`src/rtl/hazard_control_unit.sv`:
```
// rtl/hazard_control_unit.sv - pipeline hazard sequencer: load-use stall, branch squash, memory-wait freeze
module hazard_control_unit #(
  parameter int REG_W        = 5,
  parameter int CNT_W        = 16,
  parameter int WAIT_TIMEOUT = 64
) (
  input  logic             clk,
  input  logic             rst_n,
  input  logic [REG_W-1:0] IFID_Rs,
  input  logic [REG_W-1:0] IFID_Rt,
  input  logic             IFID_UsesRt,
  input  logic [REG_W-1:0] IDEX_Rt,
  input  logic             IDEX_MemRead,
  input  logic             EX_BranchTaken,
  input  logic             MEM_Req,
  input  logic             MEM_Ready,
  output logic             PCWrite,
  output logic             IFID_Write,
  output logic             IFID_Flush,
  output logic             IDEX_Bubble,
  output logic             PipeFreeze,
  output logic [2:0]       hz_action,
  output logic [2:0]       hz_state,
  output logic [CNT_W-1:0] stall_cnt,
  output logic [CNT_W-1:0] flush_cnt,
  output logic             mem_timeout
);

  typedef enum logic [2:0] {
    INIT     = 3'd0,
    RUN      = 3'd1,
    LU_STALL = 3'd2,
    FLUSH    = 3'd3,
    MEM_WAIT = 3'd4
  } action_t;

  localparam int              WAIT_W   = $clog2(WAIT_TIMEOUT + 1);
  localparam logic [WAIT_W-1:0] WAIT_MAX = WAIT_W'(WAIT_TIMEOUT);

  action_t           state_q;
  action_t           action;
  logic [WAIT_W-1:0] wait_cnt;
  logic              lu_hazard;

  assign lu_hazard = IDEX_MemRead && (IDEX_Rt != '0) &&
                     ((IDEX_Rt == IFID_Rs) || (IFID_UsesRt && (IDEX_Rt == IFID_Rt)));

  always_comb begin
    action = RUN;
    if (!rst_n || state_q == INIT)  action = INIT;
    else if (MEM_Req && !MEM_Ready) action = MEM_WAIT;
    else if (EX_BranchTaken)        action = FLUSH;
    else if (lu_hazard)             action = LU_STALL;
  end

  always_comb begin
    {PCWrite, IFID_Write, IFID_Flush, IDEX_Bubble, PipeFreeze} = 5'b00011;
    case (action)
      RUN:      {PCWrite, IFID_Write, IFID_Flush, IDEX_Bubble, PipeFreeze} = 5'b11000;
      LU_STALL: {PCWrite, IFID_Write, IFID_Flush, IDEX_Bubble, PipeFreeze} = 5'b00010;
      FLUSH:    {PCWrite, IFID_Write, IFID_Flush, IDEX_Bubble, PipeFreeze} = 5'b11110;
      MEM_WAIT: {PCWrite, IFID_Write, IFID_Flush, IDEX_Bubble, PipeFreeze} = 5'b00001;
      default:  {PCWrite, IFID_Write, IFID_Flush, IDEX_Bubble, PipeFreeze} = 5'b00011;
    endcase
  end

  assign hz_action = action;
  assign hz_state  = state_q;

  always_ff @(posedge clk or negedge rst_n) begin
    if (!rst_n) begin
      state_q     <= INIT;
      wait_cnt    <= '0;
      stall_cnt   <= '0;
      flush_cnt   <= '0;
      mem_timeout <= 1'b0;
    end else begin
      // The INIT hold is recorded as RUN so that it lasts exactly one cycle.
      state_q <= (action == INIT) ? RUN : action;
      if ((action == LU_STALL || action == MEM_WAIT) && stall_cnt != '1)
        stall_cnt <= stall_cnt + CNT_W'(1);
      if (action == FLUSH && flush_cnt != '1)
        flush_cnt <= flush_cnt + CNT_W'(1);
      if (action == MEM_WAIT) begin
        if (wait_cnt != WAIT_MAX)
          wait_cnt <= wait_cnt + WAIT_W'(1);
        if (wait_cnt == WAIT_MAX - WAIT_W'(1) || wait_cnt == WAIT_MAX)
          mem_timeout <= 1'b1;
      end else begin
        wait_cnt <= '0;
      end
    end
  end

endmodule

```
`config.mk`:
```
export PLATFORM = asap7
export DESIGN_NAME = hazard_control_unit
export DESIGN_NICKNAME = d
export VERILOG_FILES = /design/src/rtl/hazard_control_unit.sv
export SDC_FILE = /design/constraint.sdc
export NUM_CORES = 1
export LEC_CHECK = 0
export ABC_AREA = 1
export BUFFER_PORTS_ARGS = -buffer_cell BUFx4_ASAP7_75t_R
export CAP_MARGIN = 20
export CORE_MARGIN = 1
export CORE_UTILIZATION = 33
export CORNER = WC
export DETAILED_ROUTE_END_ITERATION = 16
export SETUP_SLACK_MARGIN = 15.0
export SYNTH_ARGS = -nofsm -noshare
export SYNTH_HDL_FRONTEND = slang
export SYNTH_SLANG_ARGS = --single-unit
```
`constraint.sdc`:
```
# times in ps, capacitances in fF
create_clock -name clk -period 1340 [get_ports clk]
set_input_delay 201 -clock clk [delete_from_list [all_inputs] [get_ports clk]]
set_output_delay 201 -clock clk [all_outputs]
set_load 1 [all_outputs]
```
# Word-level counts from Yosys, hierarchy flattened

Index checks and enable logic that the tools add are counted.

Register bits: 43
Output and inout port bits: 44
Word-level logic and storage cells: 50

$add $sub $neg: 3
Eq/ne operators: 12
Mux-type cells: 11
Reduce and logical (&&, ||, !) cells: 19

Operator list:

| cell                                                            | number |
|---|---|
| 16-bit by 1-bit adder with 16-bit output, second input constant | 2 |
| 16-bit != test, second input constant                           | 2 |
| 7-bit 2-to-1 mux                                                | 2 |
| 5-bit == test                                                   | 2 |
| 3-bit 2-to-1 mux                                                | 3 |
| 7-bit by 1-bit adder with 7-bit output, second input constant   | 1 |
| 7-bit by 6-bit == test with 1-bit output, second input constant | 1 |
| 7-bit == test, second input constant                            | 1 |
| 7-bit != test, second input constant                            | 1 |
| 3-bit by 2-bit == test with 1-bit output, second input constant | 2 |
| 1-bit logical AND                                               | 6 |
| 3-bit logical NOT                                               | 2 |
| 5-bit nonzero test                                              | 1 |
| 1-bit logical OR                                                | 4 |
| 1-bit 2-to-1 mux                                                | 4 |
| 2-bit 2-to-1 mux                                                | 2 |
| 2-bit OR reduction                                              | 2 |
| 3-bit by 1-bit == test with 1-bit output, second input constant | 1 |
| 3-bit == test, second input constant                            | 1 |
| 3-bit OR reduction                                              | 1 |
| 1-bit logical NOT                                               | 2 |
| 2-bit by 1-bit != test with 1-bit output, second input constant | 1 |
| 2-bit AND reduction                                             | 1 |

# Logic depth before layout (Yosys ltp)

Gate-level depths: netlist of run 1.

Depth after elaboration: 11
Gate-level depth with buffers: 10
Gate-level depth less buffers: 9

# Worst setup path after synthesis of run 1

Ideal clock, no wire load.

Path type: input to output
Start: input port MEM_Ready
End: output port PCWrite
Arrival time: 419.0 ps
Required time: 1139.0 ps
Setup slack: 720.0 ps
Cell stages on the path: 7
Cells stage by stage: INVx1 > NAND2x1 > AND4x1 > BUFx3 > AOI21x1 > INVx1 > BUFx2

Word-level cells in the longest chain between the ends: 7

Ends and longest elaborated chain:

| element                                                                                                     | line | text |
|---|---|---|
| start, declared                                                                                             | 16   | `input logic MEM_Ready,` |
| 1-bit logical NOT *                                                                                         | 51   | `else if (MEM_Req && !MEM_Ready) action = MEM_WAIT;` |
| 1-bit logical AND *                                                                                         | 51   |  |
| 3-bit 2-to-1 mux *                                                                                          | 51   |  |
| 3-bit 2-to-1 mux *                                                                                          | 50   | `if (!rst_n \|\| state_q == INIT) action = INIT;` |
| 3-bit by 2-bit == test with 1-bit output / 3-bit by 1-bit == test with 1-bit output (equally long branches) | --   |  |
| 2-bit OR reduction (no source line) *                                                                       | --   |  |
| 1-bit 2-to-1 mux *                                                                                          | --   |  |
| end, declared                                                                                               | 17   | `output logic PCWrite,` |

Every way passes the cells marked *; elsewhere a longest branch is shown, timed or not.

# Worst setup path in the final report of run 1

Start: input port rst_n
End: output port PCWrite

Word-level cells in the longest chain between the ends: 6

Ends and longest elaborated chain:

| element                                                                                                     | line | text |
|---|---|---|
| start, declared                                                                                             | 8    | `input logic rst_n,` |
| 1-bit logical NOT (no source line) *                                                                        | --   |  |
| 1-bit logical OR *                                                                                          | 50   |  |
| 3-bit 2-to-1 mux *                                                                                          | 50   |  |
| 3-bit by 2-bit == test with 1-bit output / 3-bit by 1-bit == test with 1-bit output (equally long branches) | 58   | `case (action)` |
| 2-bit OR reduction (no source line) *                                                                       | --   |  |
| 1-bit 2-to-1 mux *                                                                                          | 58   |  |

Marked as above.

==> results of run 1 <==
==> worst reg2reg max path, delay by kind of cell (launching register included) <==
kind | cells | stage delay [ps]
flops | 1 | 111
compound gates | 2 | 131
simple gates | 6 | 256
==> final timing paths <==
kind	endpoint	slack (ps)	startpoint
hold / removal	stall_cnt[15]$_DFFE_PN0P_	83	stall_cnt[15]$_DFFE_PN0P_
setup / recovery	PCWrite	619	rst_n
max in group asynchronous	flush_cnt[12]$_DFFE_PN0P_	1142	rst_n
setup reg to reg	flush_cnt[9]$_DFFE_PN0P_	807	flush_cnt[0]$_DFFE_PN0P_
hold reg to reg	stall_cnt[15]$_DFFE_PN0P_	83	stall_cnt[15]$_DFFE_PN0P_
min in group asynchronous	stall_cnt[0]$_DFFE_PN0P_	142	rst_n
==> through the flow <==
stage,setup slack (ps),utilization
after CTS,624,0.425
final,619,0.425
after global routing,600,0.425
after floorplan,720,-
after detailed placement,624,0.418
after global placement,626,0.418
==> routing by layer <==
metal	up-vias	global-route usage
M5	0	0.0237
M4	49	0.0141
M6	0	0
M7	-	0
M2	1533	0.124
M3	97	0.0995
M1	1082	-
==> layout make-up <==
class	count	area (um2)
Fill cell	659	71.4
Inverter	58	2.70
Clock buffer	7	0.889
Tie cell	43	1.88
Tap cell	82	2.39
Sequential cell	43	16.3
Multi-Input combinational cell	186	22.1
Timing Repair Buffer	65	6.63
==> state kept, by name, indices dropped and copies added (netlist names) <==
name / count
stall_cnt: 16
flush_cnt: 16
mem_timeout: 1
wait_cnt: 7
hz_state: 3
==> cell usage after synthesis, drive strengths merged, types with 6 or more instances <==
cell and count:
NAND3 8, DFFASRHQN 43, OAI21 34, AO21 8, INV 58, NOR2 20, AOI21 8, AND2 9
NAND2 30, BUF 6, AND3 21, XOR2 30
==> cell families (layout without fill, tap and decap cells) <==
| group | after synthesis | after routing |
|---|---|---|
| AOI/OAI and AO/OA | 55 | 55 |
| buffers and inverters | 64 | 130 |
| DFF | 43 | 43 |
| and+or+nand+nor | 98 | 98 |
| xor gates and xnor gates | 33 | 33 |
| other | 1 | 43 |
==> placed cells by master, fill, tap and decap left out, types with 2 or more instances in the layout <==
cell          n
AO21x1        8
NAND2x2       2
BUFx4        70
INVx2         8
NAND3x1       4
NOR2x2        5
XNOR2x2       3
AOI21x1       8
NAND3x2       4
NOR2x1       15
AND4x1        3
OR3x1         3
OA21x2        4
NAND2x1      28
AND3x1       20
XOR2x2       30
OAI21x1      34
NOR3x1        2
TIEHIx1      43
DFFASRHQNx1  43
AND2x2        9
INVx1        49
==> power breakdown <==
part / total, W / switching, W / internal, W / leakage [nW]
registers: 0.0000327 / 0.00000431 / 0.0000283 / 93.7
clock network: 0.0000187 / 0.00000904 / 0.00000968 / 15.8
logic: 0.0000378 / 0.0000172 / 0.0000202 / 484
total: 0.0000893 / 0.0000305 / 0.0000582 / 593
==> results.cfg, run 1 <==
[drt]
maxUsedRoutingLayer = M5
wirelength_m2_um = 312
drt-total-wl_um = 747
drtAntennaViolNets = 0
drtPass1Iterations = 3
detail_route.iter0.violations = 30
route.m3.wl_um = 344
viasPerCell = 5.70
dr_wl_m4_um = 39
drc = 0
vias = 2761
wl_per_cell_um = 1.54

[placement]
globalplace.congestion = 0.514
placed_cell_area_um2 = 52.0
portBuffers = 65
dp.cells = 477
dp_hpwl_um = 592

[clock_tree]
clk_latency_ps = 81
cts_setup_buffers = 0
cts_hold_buf = 0
cts_root_buf = BUFx4
h-tree-depth = 2
clk_path_buf_depth = 2
tritoncts = built
clock_sinks = 43
cts_buffers = 5
clk_pin_slew_ps = 35
cts_resized = 0

[setup_path]
crit_slowest_cell = AND4x1
cp_top_family = buffers and inverters
arrival_ps = 520
r2r_cells = 8
slowest_delay_ps = 116
crit_buf_inv = 3
crit_type = input pin to output pin
critical_path_required_ps = 1139
start_kind = input pin
cp_max_fo = 46
cp-end-kind = output pin
crit_chain = BUFx4 -> AND4x1 -> AOI21x1 -> INVx1 -> BUFx4
crit_top_cell = BUFx4
crit_cells = 5

[global_route]
grt_usage = 0.0529
grt_pass1_vias = 2661
grt_pass1_wl_um = 1240
overflow = 0
grt_max_degree = 47

[timing]
tightest_slew_ps = 230
skew_ps = 5.64
fin_crit_sh = 0.538
hold_slack_ps = 82.8
setup_viol_count_final = 0
finalMaxSlewViolations = 0
max_freq_mhz = 1390
hold_viol = 0
period_needed_ps = 721
relSlewSlack = 0.280
grt_setup_unrepaired = false
finalSetupTns_ps = 0

[die]
num_io_pins = 66
row_count = 41
dieArea_um2 = 177
die_w_um = 13.3
initial_utilization = 0.338
core_um2 = 124
fp.dieH_um = 13.3

[yosys]
yosys.area_share.adder = 0
mappedNetlistArea_um2 = 42.0
async_reset_ff_frac = 1.00
synth_comb_area_leader = simple AND/OR/NAND/NOR gates
synth_xor_area_frac = 0.126
ys_types = 30
synth-compound-area-share = 0.147
synth_warnings = 1
yosysTopAreaCell = DFFASRHQNx1
synth.top_cells.by_area = DFFASRHQNx1 (39%), XOR2x2 (11%), OAI21x1 (9.4%), NAND2x1 (5.8%), INVx1 (5.1%)
yosys.area_share.simple = 0.253
synth-main-ff-cell = DFFASRHQNx1
syn_inst = 294
synth_seq_cells = 43
ys_seq_area_frac = 0.388
postSynthAreaPerCell_um2 = 0.143
yosysTopAreaCellShare = 0.388

[power_and_ir_drop]
power.total_w = 0.0000893
leakage_nw = 593
power.density_nw_per_um2 = 1690
vdd_drop_max_uv = 654

[final_layout]
area_growth_pct = 25.8
drive_gt1_frac = 0.351
antennaDiodeCount = 0
nNetsFinal = 424
stdcell_area_um2 = 52.9
final_cells = 484

[run_status]
status = complete, no violations

[run]
drv_cap = 0

[hold_path]
whs_path_depth = 1
hold_path.class = flop to flop
Note: power is estimated with default switching activity, not from simulation.
==> run 2: changes to the inputs <==
==> constraint.sdc (replaced) <==
# times in ps, capacitances in fF
create_clock -name clk -period 600 [get_ports clk]
set_input_delay 90 -clock clk [delete_from_list [all_inputs] [get_ports clk]]
set_output_delay 90 -clock clk [all_outputs]
set_load 1 [all_outputs]
==> run 2 against run 1 <==
Against the previous run: via count is 2.1% higher; critical path depth up 1; worst setup slack worse by 540 ps; core utilization barely moved; non-clock buffer count is 3 higher; sequential share of layout area hardly changed; die area unchanged; first-iteration DRC count did not move; total power increased by 120%.
==> results.cfg, run 2 (same netlist as run 1, synthesis figures left out) <==
[drt]
drt-total-wl_um = 746
drtAntennaViolNets = 0
dr_wl_m4_um = 42
wl_per_cell_um = 1.53
drtPass1Iterations = 2
route.m3.wl_um = 350
wirelength_m2_um = 302
vias = 2820
viasPerCell = 5.78
detail_route.iter0.violations = 30
drc = 0

[power_and_ir_drop]
leakage_nw = 592
swShare = 0.364
p_sw_w = 0.0000704
p_clk_frac = 0.189
power_frac_comb = 0.434
power.density_nw_per_um2 = 3650
power.total_w = 0.000194
vdd_drop_max_uv = 2300
p_seq_frac = 0.377
p_int_w = 0.000123

[final_layout]
final_common_cell = BUFx4
largestRegisters = flush_cnt: 16 flops, stall_cnt: 16 flops, wait_cnt: 7 flops
multi_input_area_um2 = 22.1
regArea_um2 = 16.3
antennaDiodeCount = 0
nNetsFinal = 427
fillerInstances = 650
utilization = 0.426
layout_common_cells = BUFx4 (70), INVx1 (49), DFFASRHQNx1 (43), TIEHIx1 (43), OAI21x1 (34)
area_growth_pct = 25.9
stdcell_area_um2 = 53.0
drive_gt1_frac = 0.357

[timing]
fin_crit_sh = 0.861
tightest_slew_ps = 185
period_needed_ps = 517
setup_viol_count_final = 0
relSlewSlack = 0.421
max_freq_mhz = 1930
skew_ps = 4.50
grt_setup_unrepaired = false
finalMaxSlewViolations = 0
hold_viol = 0
finalSetupTns_ps = 0

[run_status]
status = complete, no violations

[clock_tree]
cts_root_buf = BUFx4
cts_buffers = 5
cts_setup_buffers = 0
tritoncts = built
clk_pin_slew_ps = 39
clock_sinks = 43
cts_hold_buf = 0
cts_resized = 0
h-tree-depth = 2
clk_latency_ps = 83
clk_path_buf_depth = 2

[setup_path]
crit_type = flop to output pin
start_kind = flop
arrival_ps = 427
cp-end-kind = output pin
cp_max_fo = 9
critical_path_required_ps = 510

[die]
dieArea_um2 = 177
num_io_pins = 66
initial_utilization = 0.338
row_count = 41
fp.dieH_um = 13.3
die_w_um = 13.3
core_um2 = 124

[hold_path]
hold_path.class = input pin to asynchronous set/reset pin

[global_route]
grt_max_degree = 28
grt_usage = 0.0533
grt_pass1_wl_um = 1240
grt_pass1_vias = 2677
overflow = 0

[placement]
placed_cell_area_um2 = 52.2
portBuffers = 65
dp_hpwl_um = 600
globalplace.congestion = 0.517

[run]
drv_cap = 0
run 2: cell types whose count changed in the layout (fill, tap and decap cells not counted), sizes merged:
cell and change:
BUF +2, INV +2
run 2: layout make-up:
class,instances,area share
clock buffers,6,0.0110
clock inverters,2,0.00275
inverters,58,0.0509
multi-input cells,186,0.417
flip-flops and latches,43,0.308
well taps,82,0.0452
tie cells,43,0.0355
repair buffers,68,0.129
run 2: path summary, 6_finish.rpt:
path | to | depth (start not counted) | startpoint | slack, ps
min in group clk | hz_state[1]$_DFF_PN0_ | 3 | EX_BranchTaken | 63
max in group asynchronous | flush_cnt[8]$_DFFE_PN0P_ | 2 | rst_n | 443
min reg2reg | stall_cnt[15]$_DFFE_PN0P_ | 1 | stall_cnt[15]$_DFFE_PN0P_ | 82
min | stall_cnt[1]$_DFFE_PN0P_ | 1 | rst_n | 9
max | PCWrite | 6 | hz_state[0]$_DFF_PN0_ | 83
max reg2reg | stall_cnt[0]$_DFFE_PN0P_ | 8 | stall_cnt[0]$_DFFE_PN0P_ | 90
run 2: power by group through the flow:
| stage | Sequential, W | Combinational [W] | Clock, W |
|---|---|---|---|
| 6_report | 0.0000729 | 0.0000840 | 0.0000366 |
| 5_1_grt | 0.0000738 | 0.0000887 | 0.0000399 |
| 4_1_cts | 0.0000730 | 0.0000851 | 0.0000377 |
| 3_5_place_dp | 0.0000746 | 0.0000848 | 0 |
| 3_3_place_gp | 0.0000744 | 0.0000845 | 0 |
| 2_1_floorplan | 0.0000737 | 0.0000572 | 0 |
run 2: critical path, cell delays in order (launching register included):
cell and delay, ps:
DFFASRHQNx1 98, INVx2 18, OR3x1 33, AND4x1 95, AOI21x1 30, INVx1 28, BUFx4 42
run 2: metrics by stage:
step           cells  setup WS [ps]  hold WS (ps)
6_report         488           83.1          8.59
5_1_grt          488           57.1          6.22
4_1_cts          488           75.9          7.42
3_5_place_dp     480           77.5          81.8
3_3_place_gp     480           82.0          82.3
2_1_floorplan    336            142          61.8
run 2: layer usage:
metal / share of wire / vias up / GRT usage
M5: 0.067 / 0 / 0.0257
M4: 0.056 / 53 / 0.0186
M3: 0.47 / 115 / 0.0997
M7: 0 / - / 0
M1: - / 1089 / -
M2: 0.40 / 1563 / 0.120
M6: 0 / 0 / 0
==> run 3: changes to the inputs <==
--- a/config.mk
+++ b/config.mk
@@ -11,6 +11,7 @@
 export CORE_MARGIN = 1
 export CORE_UTILIZATION = 33
 export CORNER = WC
+export CTS_BUF_LIST = BUFx8_ASAP7_75t_R
 export DETAILED_ROUTE_END_ITERATION = 16
 export SETUP_SLACK_MARGIN = 15.0
 export SYNTH_ARGS = -nofsm -noshare
==> run 3 against run 2 <==
Against the previous run: hold slack improved by 19 ps; non-clock buffer count did not move; largest power group unchanged; critical endpoint is now stall_cnt[0]$_DFFE_PN0P_; worst setup slack improved by 7.9 ps; cell count did not move; highest routed layer unchanged; clock-buffer cell count fell by 1; global-route usage barely moved; register-to-register slack improved by 2 ps.
==> results.cfg, run 3 (same netlist as run 1, synthesis figures left out) <==
[clock_tree]
clk_path_buf_depth = 2
clk_latency_ps = 69
cts_hold_buf = 0
cts_setup_buffers = 0
cts_resized = 0
clk_pin_slew_ps = 25
clock_sinks = 43
tritoncts = built
cts_root_buf = BUFx8
cts_buffers = 5
h-tree-depth = 2

[placement]
portBuffers = 65
dp_slack_ps = 77.5
globalplace.congestion = 0.517
dp_hpwl_um = 600
placed_cell_area_um2 = 52.2

[timing]
setup_slack_ps = 91.0
finalSetupTns_ps = 0
hold_slack_ps = 27.3
tightest_slew_ps = 184
skew_ps = 3.52
setup_viol_count_final = 0
fin_crit_sh = 0.848
hold_viol = 0
finalMaxSlewViolations = 0
relSlewSlack = 0.424
grt_setup_unrepaired = false
max_freq_mhz = 1960
period_needed_ps = 509

[die]
fp.dieH_um = 13.3
row_count = 41
die_w_um = 13.3
dieArea_um2 = 177
initial_utilization = 0.338
num_io_pins = 66
core_um2 = 124

[run_status]
status = complete, no violations

[run]
drv_cap = 0

[global_route]
grt_pass1_wl_um = 1240
grt_usage = 0.0532
grt_pass1_vias = 2674
grt_max_degree = 28
overflow = 0

[final_layout]
stdcell_area_um2 = 53.3
layout_common_cells = BUFx4 (65), INVx1 (50), DFFASRHQNx1 (43), TIEHIx1 (43), OAI21x1 (34)
drive_gt1_frac = 0.355
antennaDiodeCount = 0
area_growth_pct = 26.7
fillerInstances = 646
utilization = 0.429
final_common_cell = BUFx4
largestRegisters = flush_cnt: 16 flops, stall_cnt: 16 flops, wait_cnt: 7 flops
nNetsFinal = 427

[setup_path]
rrSetupSlack_ps = 91
r2r_cells = 8
start_kind = flop
critical_path_required_ps = 644
r2r-end = stall_cnt[0]$_DFFE_PN0P_
cp_max_fo = 13
arrival_ps = 553
cp-end-kind = flop
crit_type = flop to flop
reg2reg_from = stall_cnt[0]$_DFFE_PN0P_

[power_and_ir_drop]
leakage_nw = 599
power.density_nw_per_um2 = 3830
vdd_drop_max_uv = 2330

[drt]
drtPass1Iterations = 2
viasPerCell = 5.78
detail_route.iter0.violations = 20
drtAntennaViolNets = 0
vias = 2822
drc = 0
drt-total-wl_um = 743
wl_per_cell_um = 1.52

[hold_path]
hold_path.class = input pin to asynchronous set/reset pin
==> run 3: cell types whose count changed in the layout (fill, tap and decap cells not counted) <==
cell and delta:
INVx1 +1, BUFx2 -1, BUFx4 -5, BUFx8 +5
==> run 3: how the worst max path moves through the flow <==
stage                              from                         to  slack, ps  cells past startpoint
2_1_floorplan  stall_cnt[0]$_DFFE_PN0P_  stall_cnt[10]$_DFFE_PN0P_        142                      9
3_3_place_gp                 IDEX_Rt[1]  stall_cnt[11]$_DFFE_PN0P_         82                     10
3_5_place_dp                 IDEX_Rt[1]  stall_cnt[11]$_DFFE_PN0P_         77                     10
4_1_cts        stall_cnt[0]$_DFFE_PN0P_   stall_cnt[0]$_DFFE_PN0P_         87                      8
5_1_grt        stall_cnt[0]$_DFFE_PN0P_   stall_cnt[0]$_DFFE_PN0P_         63                      8
6_report       stall_cnt[0]$_DFFE_PN0P_   stall_cnt[0]$_DFFE_PN0P_         91                      8
==> run 3: critical path, cell delays in order (launching register included) <==
cell	delay, ps
DFFASRHQNx1	116
NOR2x2	44
NAND3x2	37
NOR2x2	32
NAND3x2	43
NOR3x2	50
NAND3x2	40
NAND2x2	50
XOR2x2	66
==> run 3: layout make-up <==
| cell class | count | area [um2] | share of cell area |
|---|---|---|---|
| clock buffer | 5 | 0.875 | 0.0164 |
| clock inverter | 3 | 0.190 | 0.00356 |
| inverter | 58 | 2.70 | 0.0506 |
| multi-input combinational | 186 | 22.1 | 0.415 |
| sequential | 43 | 16.3 | 0.306 |
| tap | 82 | 2.39 | 0.0449 |
| tie | 43 | 1.88 | 0.0353 |
| timing repair buffer | 68 | 6.85 | 0.129 |
==> run 3: through the flow <==
stage / std cells / total power, W
after global routing: 488 / 0.000213
after global placement: 480 / 0.000159
final: 488 / 0.000204
after floorplan: 336 / 0.000131
after detailed placement: 480 / 0.000159
after CTS: 488 / 0.000206
==> run 3: report_power, final <==
group | internal [W] | leakage [nW] | switching (W)
Sequential | 0.0000635 | 93.7 | 0.00000965
Clock | 0.0000235 | 19.0 | 0.0000230
Combinational | 0.0000452 | 487 | 0.0000383
==> run 3: per-layer routing <==
| metal | GRT usage | vias up | wire [um] |
|---|---|---|---|
| M7 | 0 | - | 0 |
| M6 | 0 | 0 | 0 |
| M5 | 0.0257 | 0 | 50 |
| M4 | 0.0186 | 53 | 44 |
| M3 | 0.100 | 120 | 347 |
| M2 | 0.119 | 1560 | 301 |
| M1 | - | 1089 | - |
